### src/rtl/vm_pkg.sv
// Shared definitions for the coin button front end.
//   chan_state_e : per-channel debounce FSM state
//   NUM_COINS    : number of coin buttons handled
//   COIN5/10/25  : bit index of each coin in the channel vectors
package vm_pkg;

  typedef enum logic [2:0] {
    LOCKOUT,
    IDLE,
    PRESS_WAIT,
    PRESSED,
    RELEASE_WAIT
  } chan_state_e;

  localparam int NUM_COINS = 3;
  localparam int COIN5     = 0;
  localparam int COIN10    = 1;
  localparam int COIN25    = 2;

endpackage

### src/rtl/debounce_channel.sv
// One coin button channel: two-flop synchroniser, debounce FSM and its
// stability counter.
// Ports:
//   clk     : system clock
//   reset_n : asynchronous active-low reset
//   button  : raw asynchronous, bouncy, active-high button
//   level   : registered debounced level
//   accept  : one-cycle strobe, high in the cycle a press is being accepted
//             (coincides with the clock edge that raises level)
module debounce_channel
  import vm_pkg::*;
#(
  parameter int STABLE_CYCLES = 1_000_000
) (
  input  logic clk,
  input  logic reset_n,
  input  logic button,
  output logic level,
  output logic accept
);

  localparam int              CNT_W    = $clog2(STABLE_CYCLES + 1);
  localparam logic [CNT_W-1:0] CNT_LAST = CNT_W'(STABLE_CYCLES - 1);

  logic             meta_p0;
  logic             sync_p1;
  chan_state_e      state;
  logic [CNT_W-1:0] cnt;

  // The strobe is decoded from the current state so that the pending bit in
  // the top is set on the same edge that raises level.
  assign accept = (state == PRESS_WAIT) && sync_p1 && (cnt == CNT_LAST);

  always_ff @(posedge clk or negedge reset_n) begin
    if (!reset_n) begin
      meta_p0 <= 1'b0;
      sync_p1 <= 1'b0;
      state   <= LOCKOUT;
      cnt     <= '0;
      level   <= 1'b0;
    end else begin
      // Stage p0 -> p1: synchroniser; only sync_p1 is used below
      meta_p0 <= button;
      sync_p1 <= meta_p0;

      // Debounce FSM on the synchronised sample. The counter only advances
      // below CNT_LAST, so it can never wrap.
      case (state)
        LOCKOUT: begin
          // A button held through reset must be seen stably released first.
          if (sync_p1) begin
            cnt <= '0;
          end else if (cnt == CNT_LAST) begin
            state <= IDLE;
            cnt   <= '0;
          end else begin
            cnt <= cnt + 1'b1;
          end
        end
        IDLE: begin
          if (sync_p1) begin
            state <= PRESS_WAIT;
            cnt   <= '0;
          end
        end
        PRESS_WAIT: begin
          if (!sync_p1) begin
            state <= IDLE;
            cnt   <= '0;
          end else if (cnt == CNT_LAST) begin
            state <= PRESSED;
            level <= 1'b1;
            cnt   <= '0;
          end else begin
            cnt <= cnt + 1'b1;
          end
        end
        PRESSED: begin
          if (!sync_p1) begin
            state <= RELEASE_WAIT;
            cnt   <= '0;
          end
        end
        RELEASE_WAIT: begin
          if (sync_p1) begin
            state <= PRESSED;
            cnt   <= '0;
          end else if (cnt == CNT_LAST) begin
            state <= IDLE;
            level <= 1'b0;
            cnt   <= '0;
          end else begin
            cnt <= cnt + 1'b1;
          end
        end
        default: begin
          state <= LOCKOUT;
          cnt   <= '0;
        end
      endcase
    end
  end

endmodule

### src/rtl/coin_button_conditioner.sv
// Front end between the three raw coin buttons and the vending FSM.
// Each button is synchronised and debounced; every accepted press is
// queued in a pending register and emitted as a single-cycle edge pulse,
// at most one per cycle, in priority order 25c > 10c > 5c.
// Ports:
//   clk           : system clock
//   reset_n       : asynchronous active-low reset
//   button_1/2/3  : raw 5/10/25-cent buttons (asynchronous, active-high)
//   button_1/2/3_edge : registered one-cycle pulse per accepted press
//   button_level  : debounced levels {b3,b2,b1}
module coin_button_conditioner
  import vm_pkg::*;
#(
  parameter int STABLE_CYCLES = 1_000_000
) (
  input  logic       clk,
  input  logic       reset_n,
  input  logic       button_1,
  input  logic       button_2,
  input  logic       button_3,
  output logic       button_1_edge,
  output logic       button_2_edge,
  output logic       button_3_edge,
  output logic [2:0] button_level
);

  logic [NUM_COINS-1:0] raw;
  logic [NUM_COINS-1:0] level;
  logic [NUM_COINS-1:0] accept;
  logic [NUM_COINS-1:0] pending_p0;
  logic [NUM_COINS-1:0] grant;
  logic [NUM_COINS-1:0] edge_p1;

  assign raw[COIN5]  = button_1;
  assign raw[COIN10] = button_2;
  assign raw[COIN25] = button_3;

  for (genvar k = 0; k < NUM_COINS; k++) begin : g_chan
    debounce_channel #(
      .STABLE_CYCLES(STABLE_CYCLES)
    ) u_chan (
      .clk    (clk),
      .reset_n(reset_n),
      .button (raw[k]),
      .level  (level[k]),
      .accept (accept[k])
    );
  end

  // Fixed-priority pick of one pending coin per cycle.
  always_comb begin
    grant = '0;
    if (pending_p0[COIN25]) begin
      grant[COIN25] = 1'b1;
    end else if (pending_p0[COIN10]) begin
      grant[COIN10] = 1'b1;
    end else if (pending_p0[COIN5]) begin
      grant[COIN5] = 1'b1;
    end
  end

  always_ff @(posedge clk or negedge reset_n) begin
    if (!reset_n) begin
      pending_p0 <= '0;
      edge_p1    <= '0;
    end else begin
      // Stage p0: pending register; a new accept overrides a same-cycle grant
      pending_p0 <= (pending_p0 & ~grant) | accept;
      // Stage p1: registered one-hot edge outputs
      edge_p1    <= grant;
    end
  end

  assign button_1_edge = edge_p1[COIN5];
  assign button_2_edge = edge_p1[COIN10];
  assign button_3_edge = edge_p1[COIN25];
  assign button_level  = level;

endmodule

### config.mk
export PLATFORM = ihp-sg13g2
export DESIGN_NAME = coin_button_conditioner
export DESIGN_NICKNAME = d
export VERILOG_FILES = /design/src/rtl/vm_pkg.sv /design/src/rtl/debounce_channel.sv /design/src/rtl/coin_button_conditioner.sv
export SDC_FILE = /design/constraint.sdc
export NUM_CORES = 1
export LEC_CHECK = 0
export CAP_MARGIN = 20
export CORE_MARGIN = 20
export CORE_UTILIZATION = 55
export CTS_CLUSTER_DIAMETER = 40
export DETAILED_ROUTE_END_ITERATION = 10
export DONT_BUFFER_PORTS = 1
export GPL_ROUTABILITY_DRIVEN = 0
export PLACE_DENSITY = 0.73
export SYNTH_ARGS = -nofsm -noshare
export SYNTH_HDL_FRONTEND = slang
export SYNTH_SLANG_ARGS = --single-unit
export TNS_END_PERCENT = 5
### constraint.sdc
create_clock -name clk -period 1.6 [get_ports clk]
set_input_delay 0.32 -clock clk [delete_from_list [all_inputs] [get_ports clk]]
set_output_delay 0.32 -clock clk [all_outputs]
set_load 0.005 [all_outputs]
Yosys cells after proc, flatten, opt, wreduce, memory -nomap -nowiden
Index checks and enable logic that the tools add are counted.
W data, S select, Z words.
{ "totals": {"wordCells": 148, "regBits": 84} }
{ "op_classes": {"reduce_logical": 24, "n_eq_ne": 39, "addsub": 3, "muxes": 62, "bitwise_logic": 3} }
{ "ops": {"columns": ["op", "count"], "rows": [
  ["$mux W20", 15],
  ["$pmux W20 S4", 3],
  ["$mux W3", 21],
  ["$add A20 B1 Y20 const B", 3],
  ["$eq A20 B20 Y1 const B", 3],
  ["$pmux W3 S5", 3],
  ["$ne A2 B2 Y1 const B", 12],
  ["$eq A3 B2 Y1 const B", 6],
  ["$ne A2 B1 Y1 const B", 9],
  ["$mux W1", 16],
  ["$reduce_and A5 Y1", 3],
  ["$reduce_and A4 Y1", 3],
  ["$eq A3 B1 Y1 const B", 3],
  ["$eq A3 B3 Y1 const B", 3],
  ["$logic_not A3 Y1", 3],
  ["$ne A3 B3 Y1 const B", 3],
  ["$logic_and A1 B1 Y1", 6],
  ["$pmux W1 S2", 3],
  ["$reduce_and A2 Y1", 3],
  ["$reduce_bool A2 Y1", 3],
  ["$reduce_or A2 Y1", 3],
  ["$and A3 B3 Y3", 1],
  ["$not A3 Y3", 1],
  ["$or A3 B3 Y3", 1],
  ["$mux W2", 1]
]} }

Logic depth before layout (Yosys ltp)
Gate-level depths: netlist (run 1).
{ "depth": {"depth_word": 6, "ltp_mapped": 9, "ltp_nobuf": 5} }

By module
From an unflattened synthesis (run 1), not the netlist that was laid out.
{ "unflattened": {"hier_cells": 499, "hier_area_um2": 8220.7} }
{ "modules_own_cells": {"columns": ["mod", "area_each_um2", "instances", "cells_each"], "rows": [
  ["debounce_channel (g_chan[0].u_chan)", 2661.6, 1, 161],
  ["debounce_channel (g_chan[1].u_chan)", 2636.2, 1, 167],
  ["debounce_channel (g_chan[2].u_chan)", 2574.5, 1, 159],
  ["coin_button_conditioner", 348.4, 1, 12]
]} }

Least setup slack after synthesis (run 1)
OpenSTA, ideal clock, no wires.
{ "synth_path": {"kind": "register -> register", "from": "register g_chan[0].u_chan.cnt[0]", "to": "register g_chan[0].u_chan.cnt[19]", "path_stages_with_launch": 9, "t_arrival_ns": 1.037, "setup_slack_ns": 0.436, "required_ns": 1.472, "cell_sequence": "dfrbpq_1 buf_4 nand4_1 buf_2 nor4_2 buf_2 nand4_1 xor2_1 o21ai_1"} }
{ "synth_between": {"elab_chain_cells": 4} }
{ "synth_rtl": {"columns": ["element", "line_no", "text"], "rows": [
  ["from (decl)", "debounce_channel.sv:28", "logic [CNT_W-1:0] cnt;"],
  ["from (signal assigned)", "debounce_channel.sv:57", "cnt <= cnt + 1'b1;"],
  ["from (signal assigned)", "debounce_channel.sv:75", "cnt <= cnt + 1'b1;"],
  ["from (signal assigned)", "debounce_channel.sv:93", "cnt <= cnt + 1'b1;"],
  ["$add A20 B1 Y20 / $eq A20 B20 Y1 (equally long branches)", null, null],
  ["$mux W20 *", "debounce_channel.sv:53, debounce_channel.sv:70, debounce_channel.sv:88", null],
  ["$mux W20 (on tied branches)", "debounce_channel.sv:67, debounce_channel.sv:85", null],
  ["$pmux W20 S4 *", "debounce_channel.sv:48", "case (state)"]
]} }
Every way passes the cells marked *; elsewhere a longest branch is shown, timed or not.
A chain may end at the register's enable or synchronous reset.

Worst setup path in the final report (run 1)
{ "layout_path": {"from": "register g_chan[1].u_chan.cnt[2]", "to": "register g_chan[1].u_chan.cnt[19]"} }
{ "layout_between": {"elab_chain_cells": 4} }
{ "layout_rtl": {"columns": ["element", "line_no"], "rows": [
  ["from (decl)", "debounce_channel.sv:28"],
  ["from (signal assigned)", "debounce_channel.sv:57"],
  ["from (signal assigned)", "debounce_channel.sv:75"],
  ["from (signal assigned)", "debounce_channel.sv:93"],
  ["$add A20 B1 Y20 / $eq A20 B20 Y1 (equally long branches)", null],
  ["$mux W20 *", "debounce_channel.sv:53, debounce_channel.sv:70, debounce_channel.sv:88"],
  ["$mux W20 (on tied branches)", "debounce_channel.sv:67, debounce_channel.sv:51"],
  ["$pmux W20 S4 *", "debounce_channel.sv:48"]
]} }
Marks and branches as above.

==> results of run 1 <==
[registers in the layout, summed over array words and instances, names as in the netlist]
name and cells:
g_chan.u_chan.level 3, g_chan.u_chan.state 9, g_chan.u_chan.meta_p0 3, g_chan.u_chan.sync_p1 3
pending_p0 3, g_chan.u_chan.cnt 60, edge_p1 3
[stage by stage]
stage	area, sq um	setup slack, ns	cells	total power (uW)
2_1_floorplan	8615	0.4359	560	3988
3_3_place_gp	8415	0.2765	543	4163
3_5_place_dp	8415	0.2398	543	4216
4_1_cts	8921	0.2292	575	5590
5_1_grt	8921	0.07190	575	5821
6_report	8921	0.2225	575	5552
[cell usage after synthesis, types with 3 or more instances]
master	number	area share
and2_1	14	0.015
nor2b_1	7	0.0074
buf_2	19	0.020
buf_4	4	0.0067
nand2b_1	12	0.013
inv_1	35	0.022
a21o_1	13	0.019
buf_1	27	0.023
or3_1	3	0.0044
xor2_1	3	0.0051
nand2_1	43	0.036
dfrbpq_1	84	0.48
nor4_2	6	0.015
and3_1	3	0.0044
nand3b_1	9	0.013
xnor2_1	7	0.012
o21ai_1	62	0.065
nor2_1	32	0.027
nand3_1	56	0.059
and4_1	4	0.0067
a21oi_1	27	0.028
nor4_1	9	0.011
or2_1	8	0.0084
buf_8	3	0.0082
nor3_1	9	0.0095
nand4_1	30	0.038
a22oi_1	19	0.024
or4_1	6	0.010
[power by group through the flow]
stage,logic [uW],clock network [uW],registers (uW)
global placement,966,0,3200
finish,1020,1350,3180
CTS,1020,1390,3180
global route,1150,1470,3200
detailed placement,1010,0,3210
floorplan,867,0,3120
[area by class of cell]
class	instances	area share
clock buffer	17	0.04393
clock inverter	12	0.007322
inverter	35	0.02135
multi-input combinational	388	0.4273
sequential	84	0.4613
timing repair buffer	39	0.03884
[kinds of logic after synthesis]
kind of cell | share of synthesized area
AND/OR/NAND/NOR | 0.2833
buffers and inverters | 0.07983
AO/OA/AOI/OAI | 0.1402
multiplexers | 0.002106
XOR/XNOR | 0.01685
flip-flops | 0.4777
[how the worst max path moves through the flow]
| stage | slack, ns | endpoint |
|---|---|---|
| finish | 0.22 | g_chan[1].u_chan.cnt[19] |
| detailed placement | 0.24 | g_chan[0].u_chan.cnt[18] |
| global route | 0.07 | g_chan[1].u_chan.cnt[17] |
| global placement | 0.28 | g_chan[1].u_chan.cnt[19] |
| floorplan | 0.44 | g_chan[0].u_chan.cnt[19] |
| CTS | 0.23 | g_chan[1].u_chan.cnt[17] |
[metal layers]
metal,vias to the layer above,share of wire
Metal5,-,0
Metal4,0,0.050
Metal3,116,0.42
Metal2,1783,0.53
Metal1,2048,-
[repair_timing]
| action | CTS | global route |
|---|---|---|
| hold buffers | 3 | 0 |
| endpoints found under the setup margin | 0 | 0 |
| resized for setup | 0 | 0 |
| setup buffers | 0 | 0 |
| endpoints found under the hold margin | 3 | 0 |
==> impl_metrics.tcl, run 1 <==
set metrics [dict create \
    status "finished with violations" \
    failed_checks "max-fanout violations" \
    num_vias 3947 \
    ys_ff_latch 84 \
    wl_um 13560 \
    required_ns 1.82 \
    drtPass1Iterations 4 \
    diodes 0 \
    num-fill-cells 802 \
    worst_hold_slack_ns 0.08254 \
    gr-total-overflow 0 \
    crit_family "simple AND/OR/NAND/NOR gates" \
    layout_min_cycle_time_ns 1.377 \
    grt_pass1_wl_um 23470 \
    worst-path-stages 6 \
    fin_util 0.5910 \
    critical-path-max-stage-delay_ns 0.24 \
    yosysUniqueCellTypes 33 \
    max_freq_mhz 726.0 \
    period_share 0.8609 \
    htree_levels 4 \
    hold_viol_final 0 \
    detailed_place_hpwl_um 9333 \
    cp-start-kind "register" \
    wl_metal4_um 677 \
    layout_common_cells "dfrbpq_1 (84), o21ai_1 (62), nand3_1 (56), inv_1 (47), nand2_1 (43)" \
    irDropWorstVdd_mv 9.871 \
    critPathBufInv 1 \
    multi_input_area_sq_um 3812 \
    die_w_um 165.2 \
    worst_slew_pin_slew_ns 0.4635 \
    syn_area_sq_um 8615 \
    layout-drive-gt1-share 0.05217 \
    internal-power_uw 4215 \
    worstPathMaxFanout 8 \
    crit_path_end_kind "register" \
    grt_max_degree 85 \
    power.combinational.fraction 0.184 \
    nets 570 \
    p_leak_uw 0.4275 \
    r2r-start "g_chan[1].u_chan.cnt[2]" \
    vias_per_cell 6.864 \
    slowest_stage "nand3_1" \
    reg2reg_slack_ns 0.22 \
    top_usage_layer "Metal2" \
    wl_per_cell_um 23.58 \
    die_area_sq_um 27270 \
    arrival_ns 1.59 \
    grt_usage 0.07319 \
    post-route-drc-count 0 \
    cts_buffers 17 \
    initial_core_util 0.5707 \
    antenna_left 0 \
    wirelength_metal2_um 7253 \
    die-height_um 165.2 \
    syn_area_per_cell_sq_um 15.38 \
    yosysSeqAreaShare 0.4777 \
    grt_util_metal2 0.1939 \
    fp-row-count 32 \
    setup_viol 0 \
    metal3_usage 0.1068 \
    p_sw_uw 1336 \
    clkSlewWorstSetupHoldPaths_ns 0.04 \
    yosysWarnings 1 \
    drtIter0Drc 234 \
    reg2reg_to "g_chan[1].u_chan.cnt[19]" \
    rr_worst_depth 6 \
    critPathLaunch "g_chan[1].u_chan.cnt[2]" \
    core_sq_um 15100 \
    clock_tree.buffer_depth 2 \
    clock_sinks 84 \
    antenna_found_initial 0 \
    maxCapViolCount 0 \
    metal3_length_um 5628 \
    root_buffer "buf_4" \
    p_sw_frac 0.2407 \
    tap-cell-count 0 \
    cp_cell_sequence "and4_1 > and3_1 > nand3_1 > buf_1 > nand4_1 > nand3_1" \
    ios 11 \
    slew_viol_final 0 \
    cts_tree "built" \
    postSynthCellCount 560 \
    synthFlopType "dfrbpq_1" \
    power.density_cell_area_nw_per_um2 622.3 \
    grt_util_metal4 0.002364 \
    clock_skew_ns 0.006131 \
    syn_to_final_growth_pct 3.559 \
    grt_pass1_vias 3977 \
    setup_tns_ns 0 \
    io_buffers 0 \
    drv_fanout 1 \
    final_common_cell "dfrbpq_1" \
    hp-class "input pin to asynchronous set/reset pin" \
    critPathKind "register to register" \
    synth.net_count 565 \
    max-slew-margin-rel 0.8152 \
    grt_setup_unrepaired "false" \
    clk_latency_ns 0.34 \
    cpMostUsedCell "nand3_1" \
    power_frac_seq 0.573 \
    p_clk_frac 0.243 \
    regArea_sq_um 4115 \
]
(Power assumes the default switching activity.)
==> run 2, diff against run 1 <==
--- a/config.mk
+++ b/config.mk
@@ -6,13 +6,15 @@
 export NUM_CORES = 1
 export LEC_CHECK = 0
 export CAP_MARGIN = 20
+export CELL_PAD_IN_SITES_DETAIL_PLACEMENT = 0
+export CELL_PAD_IN_SITES_GLOBAL_PLACEMENT = 1
 export CORE_MARGIN = 20
-export CORE_UTILIZATION = 55
+export CORE_UTILIZATION = 51
 export CTS_CLUSTER_DIAMETER = 40
 export DETAILED_ROUTE_END_ITERATION = 10
 export DONT_BUFFER_PORTS = 1
 export GPL_ROUTABILITY_DRIVEN = 0
-export PLACE_DENSITY = 0.73
+export PLACE_DENSITY_LB_ADDON = 0.1
 export SYNTH_ARGS = -nofsm -noshare
 export SYNTH_HDL_FRONTEND = slang
 export SYNTH_SLANG_ARGS = --single-unit
==> impl_metrics.tcl, run 2 (synthesis gave the netlist of run 1 again) <==
set metrics [dict create \
    status "finished with violations" \
    failed_checks "max-fanout violations" \
    grt_pass1_vias 3837 \
    initial_core_util 0.5329 \
    die-height_um 170.0 \
    htree_levels 4 \
    grt_pass1_wl_um 22790 \
    arrival_ns 1.60 \
    postCtsSetupRepairBufs 0 \
    setup_viol 0 \
    worst-path-stages 5 \
    hp-class "input pin to asynchronous set/reset pin" \
    cts_resized 0 \
    clk_latency_ns 0.34 \
    die_area_sq_um 28890 \
    drv_fanout 1 \
    hold_viol_final 0 \
    gr-total-overflow 0 \
    crit_family "simple AND/OR/NAND/NOR gates" \
    max-slew-margin-rel 0.8277 \
    core_sq_um 16170 \
    vias_per_cell 6.683 \
    num_vias 3863 \
    drtIter0Drc 184 \
    clock_sinks 84 \
    crit_path_end_kind "register" \
    max_freq_mhz 722.2 \
    cpMostUsedCell "nand4_1" \
    cp_cell_sequence "nand4_1 > nor4_2 > nand4_1 > xor2_1 > o21ai_1" \
    antenna_left 0 \
    clock_skew_ns 0.008757 \
    detailed_place_hpwl_um 9244 \
    clock_tree.buffer_depth 2 \
    critical-path-max-stage-delay_ns 0.35 \
    period_share 0.8655 \
    regMostFlops "g_chan.u_chan.cnt" \
    irDropWorstVdd_mv 13.21 \
    worstPathMaxFanout 7 \
    grt_setup_unrepaired "false" \
    diodes 0 \
    nets 573 \
    maxCapViolCount 0 \
    io_buffers 0 \
    syn_to_final_growth_pct 4.086 \
    reg_top3 "g_chan.u_chan.cnt: 60 flops, g_chan.u_chan.state: 9 flops" \
    critPathKind "register to register" \
    required_ns 1.81 \
    layout_common_cells "dfrbpq_1 (84), o21ai_1 (62), nand3_1 (56), inv_1 (47), nand2_1 (43)" \
    largest_register_ffs 60 \
    grt_max_degree 85 \
    drtPass1Iterations 4 \
    power.total_uw 5583 \
    tap-cell-count 0 \
    layout-drive-gt1-share 0.05536 \
    slowest_stage "nor4_2" \
    slew_viol_final 0 \
    clkSlewWorstSetupHoldPaths_ns 0.04 \
    fp-row-count 33 \
    p_leak_uw 0.4931 \
    final_common_cell "dfrbpq_1" \
    root_buffer "buf_4" \
    die_w_um 170.0 \
    power.density_cell_area_nw_per_um2 622.6 \
    cts_buffers 17 \
    grt_usage 0.06703 \
    wl_per_cell_um 23.47 \
    worst_slew_pin_slew_ns 0.4320 \
    antenna_found_initial 0 \
    layout_min_cycle_time_ns 1.385 \
    ios 11 \
    wl_um 13570 \
    cp-start-kind "register" \
    cts_tree "built" \
    rr_worst_depth 5 \
    post-route-drc-count 0 \
    critPathBufInv 0 \
    setup_tns_ns 0 \
]
## run 2: cell types whose count changed in the layout (fill, tap and decap cells not counted)
cell / change
buf_1: +1
buf_8: +1
buf_4: +1
## run 2: layout make-up
| type | instances | area (sq um) |
|---|---|---|
| clock inverters | 12 | 65.32 |
| flip-flops and latches | 84 | 4115 |
| multi-input cells | 388 | 3812 |
| fillers | 870 | 7200 |
| clock buffers | 17 | 391.9 |
| repair buffers | 42 | 391.9 |
| inverters | 35 | 190.5 |
## run 2: power by group
| part | switching [uW] | internal [uW] |
|---|---|---|
| Sequential | 127 | 3050 |
| Clock | 584 | 777 |
| Combinational | 635 | 409 |
## run 2: timing repair
item / in CTS / in global routing
hold endpoints to repair: 3 / 0
endpoints found under the setup margin: 0 / 0
hold buffers: 3 / 0
## run 2: per-layer routing
layer,track usage,vias to the layer above,routed length [um]
Metal1,-,2056,-
Metal2,0.1751,1761,7552
Metal3,0.1018,46,5800
Metal4,0,0,212
Metal5,0,-,0
## run 2: through the flow
stage / setup WS, ns / instances / cell area [sq um] / utilization / hold slack [ns]
5_1_grt: 0.05878 / 578 / 8967 / 0.5547 / 0.08192
3_3_place_gp: 0.2461 / 546 / 8461 / 0.5233 / 0.1852
2_1_floorplan: 0.4359 / 560 / 8615 / - / 0.1836
4_1_cts: 0.2180 / 578 / 8967 / 0.5547 / 0.1095
3_5_place_dp: 0.2188 / 546 / 8461 / 0.5233 / 0.1887
6_report: 0.2153 / 578 / 8967 / 0.5547 / 0.08737
## run 2: worst register-to-register path, stage by stage (launching register included)
cell,delay [ns]
dfrbpq_1,0.24
nand4_1,0.27
nor4_2,0.35
nand4_1,0.19
xor2_1,0.13
o21ai_1,0.08
## run 2: path summary, 6_finish.rpt
| kind | start | end | slack (ns) |
|---|---|---|---|
| worst max-delay path | g_chan[0].u_chan.cnt[1] | g_chan[0].u_chan.cnt[19] | 0.22 |
| worst min-delay path | reset_n | g_chan[2].u_chan.cnt[13] | 0.09 |
| worst max register to register | g_chan[0].u_chan.cnt[1] | g_chan[0].u_chan.cnt[19] | 0.22 |
| min in group clk | g_chan[2].u_chan.meta_p0 | g_chan[2].u_chan.sync_p1 | 0.19 |
| worst min register to register | g_chan[2].u_chan.meta_p0 | g_chan[2].u_chan.sync_p1 | 0.19 |
| max in group asynchronous | reset_n | g_chan[1].u_chan.cnt[0] | 1.43 |
==> run 3, diff against run 2 <==
--- a/config.mk
+++ b/config.mk
@@ -9,7 +9,7 @@
 export CELL_PAD_IN_SITES_DETAIL_PLACEMENT = 0
 export CELL_PAD_IN_SITES_GLOBAL_PLACEMENT = 1
 export CORE_MARGIN = 20
-export CORE_UTILIZATION = 51
+export CORE_UTILIZATION = 46
 export CTS_CLUSTER_DIAMETER = 40
 export DETAILED_ROUTE_END_ITERATION = 10
 export DONT_BUFFER_PORTS = 1
==> constraint.sdc (replaced) <==
create_clock -name clk -period 1.2 [get_ports clk]
set_input_delay 0.24 -clock clk [delete_from_list [all_inputs] [get_ports clk]]
set_output_delay 0.24 -clock clk [all_outputs]
set_load 0.005 [all_outputs]
==> impl_metrics.tcl, run 3 (synthesis gave the netlist of run 1 again) <==
set metrics [dict create \
    drtIter0Drc 170 \
    required_ns 1.40 \
    grt_setup_unrepaired "true" \
    num_vias 4146 \
    period_share 0.9758 \
    ios 11 \
    hp-class "input pin to asynchronous set/reset pin" \
    cts_tree "built" \
    layout_setup_ws_ns 0.02899 \
    die_w_um 176.9 \
    drtPass1Iterations 4 \
    final_common_cell "dfrbpq_1" \
    root_buffer "buf_4" \
    regMostFlops "g_chan.u_chan.cnt" \
    vias_per_cell 6.438 \
    layout_common_cells "dfrbpq_1 (78), buf_1 (75), o21ai_1 (62), nand3_1 (56), inv_1 (47)" \
    antenna_found_initial 0 \
    grt_max_degree 85 \
    io_buffers 0 \
    cp-start-kind "register" \
    htree_levels 4 \
    hold_viol_final 0 \
    max_freq_mhz 854.0 \
    grt_pass1_wl_um 23450 \
    reg2reg_slack_ns 0.03 \
    crit_path_end_kind "register" \
    num-fill-cells 1030 \
    grt_pass1_vias 4098 \
    p_leak_uw 0.5710 \
    status "finished with violations" \
    maxCapViolCount 0 \
    critPathLaunch "g_chan[1].u_chan.cnt[3]" \
    nets 639 \
    gr-total-overflow 0 \
    clock_skew_ns 0.003653 \
    failed_checks "max-fanout violations" \
    tap-cell-count 0 \
    clkSlewWorstSetupHoldPaths_ns 0.04 \
    critPathKind "register to register" \
    die_area_sq_um 31280 \
    clock_tree.buffer_depth 2 \
    worst_hold_slack_ns 0.01227 \
    diodes 0 \
    max-slew-margin-rel 0.9070 \
    fp-row-count 35 \
    wl_um 14350 \
    power.density_cell_area_nw_per_um2 790.4 \
    clk_latency_ns 0.34 \
    dp_slack_ns 0.009059 \
    initial_core_util 0.4777 \
    layout-drive-gt1-share 0.1071 \
    grt_usage 0.06326 \
    arrival_ns 1.38 \
    die-height_um 176.9 \
    slew_viol_final 0 \
    antenna_left 0 \
    layout_min_cycle_time_ns 1.171 \
    worstPathMaxFanout 7 \
    core_sq_um 18040 \
    post-route-drc-count 0 \
    setup_viol 0 \
    wl_per_cell_um 22.28 \
    drv_fanout 1 \
    detailed_place_hpwl_um 10040 \
    irDropWorstVdd_mv 13.22 \
    clock_sinks 84 \
    setup.worst_path.end "g_chan[1].u_chan.cnt[16]" \
    reg_top3 "g_chan.u_chan.cnt: 60 flops, g_chan.u_chan.state: 9 flops" \
    worst_slew_pin_slew_ns 0.2331 \
    r2r-start "g_chan[1].u_chan.cnt[3]" \
    rr_worst_depth 6 \
    largest_register_ffs 60 \
    reg2reg_to "g_chan[1].u_chan.cnt[16]" \
    syn_to_final_growth_pct 10.97 \
    power.total_uw 7557 \
    cts_buffers 17 \
]
run 3: changes by cell type in the layout (fill, tap and decap cells not counted), sizes merged:
cell,before,now
dlygate4sd3,3,4
buf,56,121
run 3: layer usage:
| layer | GRT usage | share of wire | up-vias | wire, um |
|---|---|---|---|---|
| Metal5 | 0 | 0 | - | 0 |
| Metal4 | 0 | 0.023 | 0 | 334 |
| Metal3 | 0.09805 | 0.43 | 69 | 6132 |
| Metal2 | 0.1626 | 0.55 | 1887 | 7878 |
| Metal1 | - | - | 2190 | - |
run 3: worst min-delay path by stage:
stage,start,end,slack (ns)
after floorplan,g_chan[0].u_chan.meta_p0,g_chan[0].u_chan.sync_p1,0.18
after global placement,g_chan[0].u_chan.meta_p0,g_chan[0].u_chan.sync_p1,0.18
after detailed placement,g_chan[0].u_chan.meta_p0,g_chan[0].u_chan.sync_p1,0.19
after CTS,reset_n,g_chan[2].u_chan.cnt[10],0.02
after global routing,reset_n,g_chan[2].u_chan.cnt[15],0.01
final,reset_n,g_chan[2].u_chan.cnt[15],0.01
run 3: per-stage QoR:
step | util | cells | TNS [ns] | area (sq um)
6_report | 0.5301 | 644 | 0 | 9560
3_5_place_dp | 0.4932 | 603 | 0 | 8894
5_1_grt | 0.5301 | 644 | -0.4023 | 9560
2_1_floorplan | - | 560 | 0 | 8615
4_1_cts | 0.5212 | 635 | 0 | 9400
3_3_place_gp | 0.4932 | 603 | -0.008679 | 8894
run 3: timing repair:
action | in CTS | in global routing
endpoints found under the setup margin | 1 | 51
setup buffers | 0 | 8
gates cloned | 0 | 0
hold endpoints to repair | 3 | 1
gates resized for setup | 0 | 24
pin swaps | 1 | 22
hold buffers | 3 | 1
run 3: critical path, cell delays in order, from the launching register on:
cell      delay [ns]
dfrbpq_2        0.19
nand4_1         0.12
buf_2           0.15
nor4_2          0.24
and2_1          0.16
nand3_1         0.09
a22oi_1         0.10
run 3: area by class of cell:
cell class                      instances  area [sq um]  share of cell area
Clock buffer                           17         391.9             0.04099
Timing Repair Buffer                  108         919.9             0.09622
Inverter                               35         190.5             0.01993
Multi-Input combinational cell        388          3866              0.4044
Clock inverter                         12         65.32            0.006832
Sequential cell                        84          4126              0.4316
run 3: power by group:
group | switching, uW | internal (uW) | total [uW]
combinational | 935 | 615 | 1550
clock | 775 | 1040 | 1810
sequential | 120 | 4080 | 4200
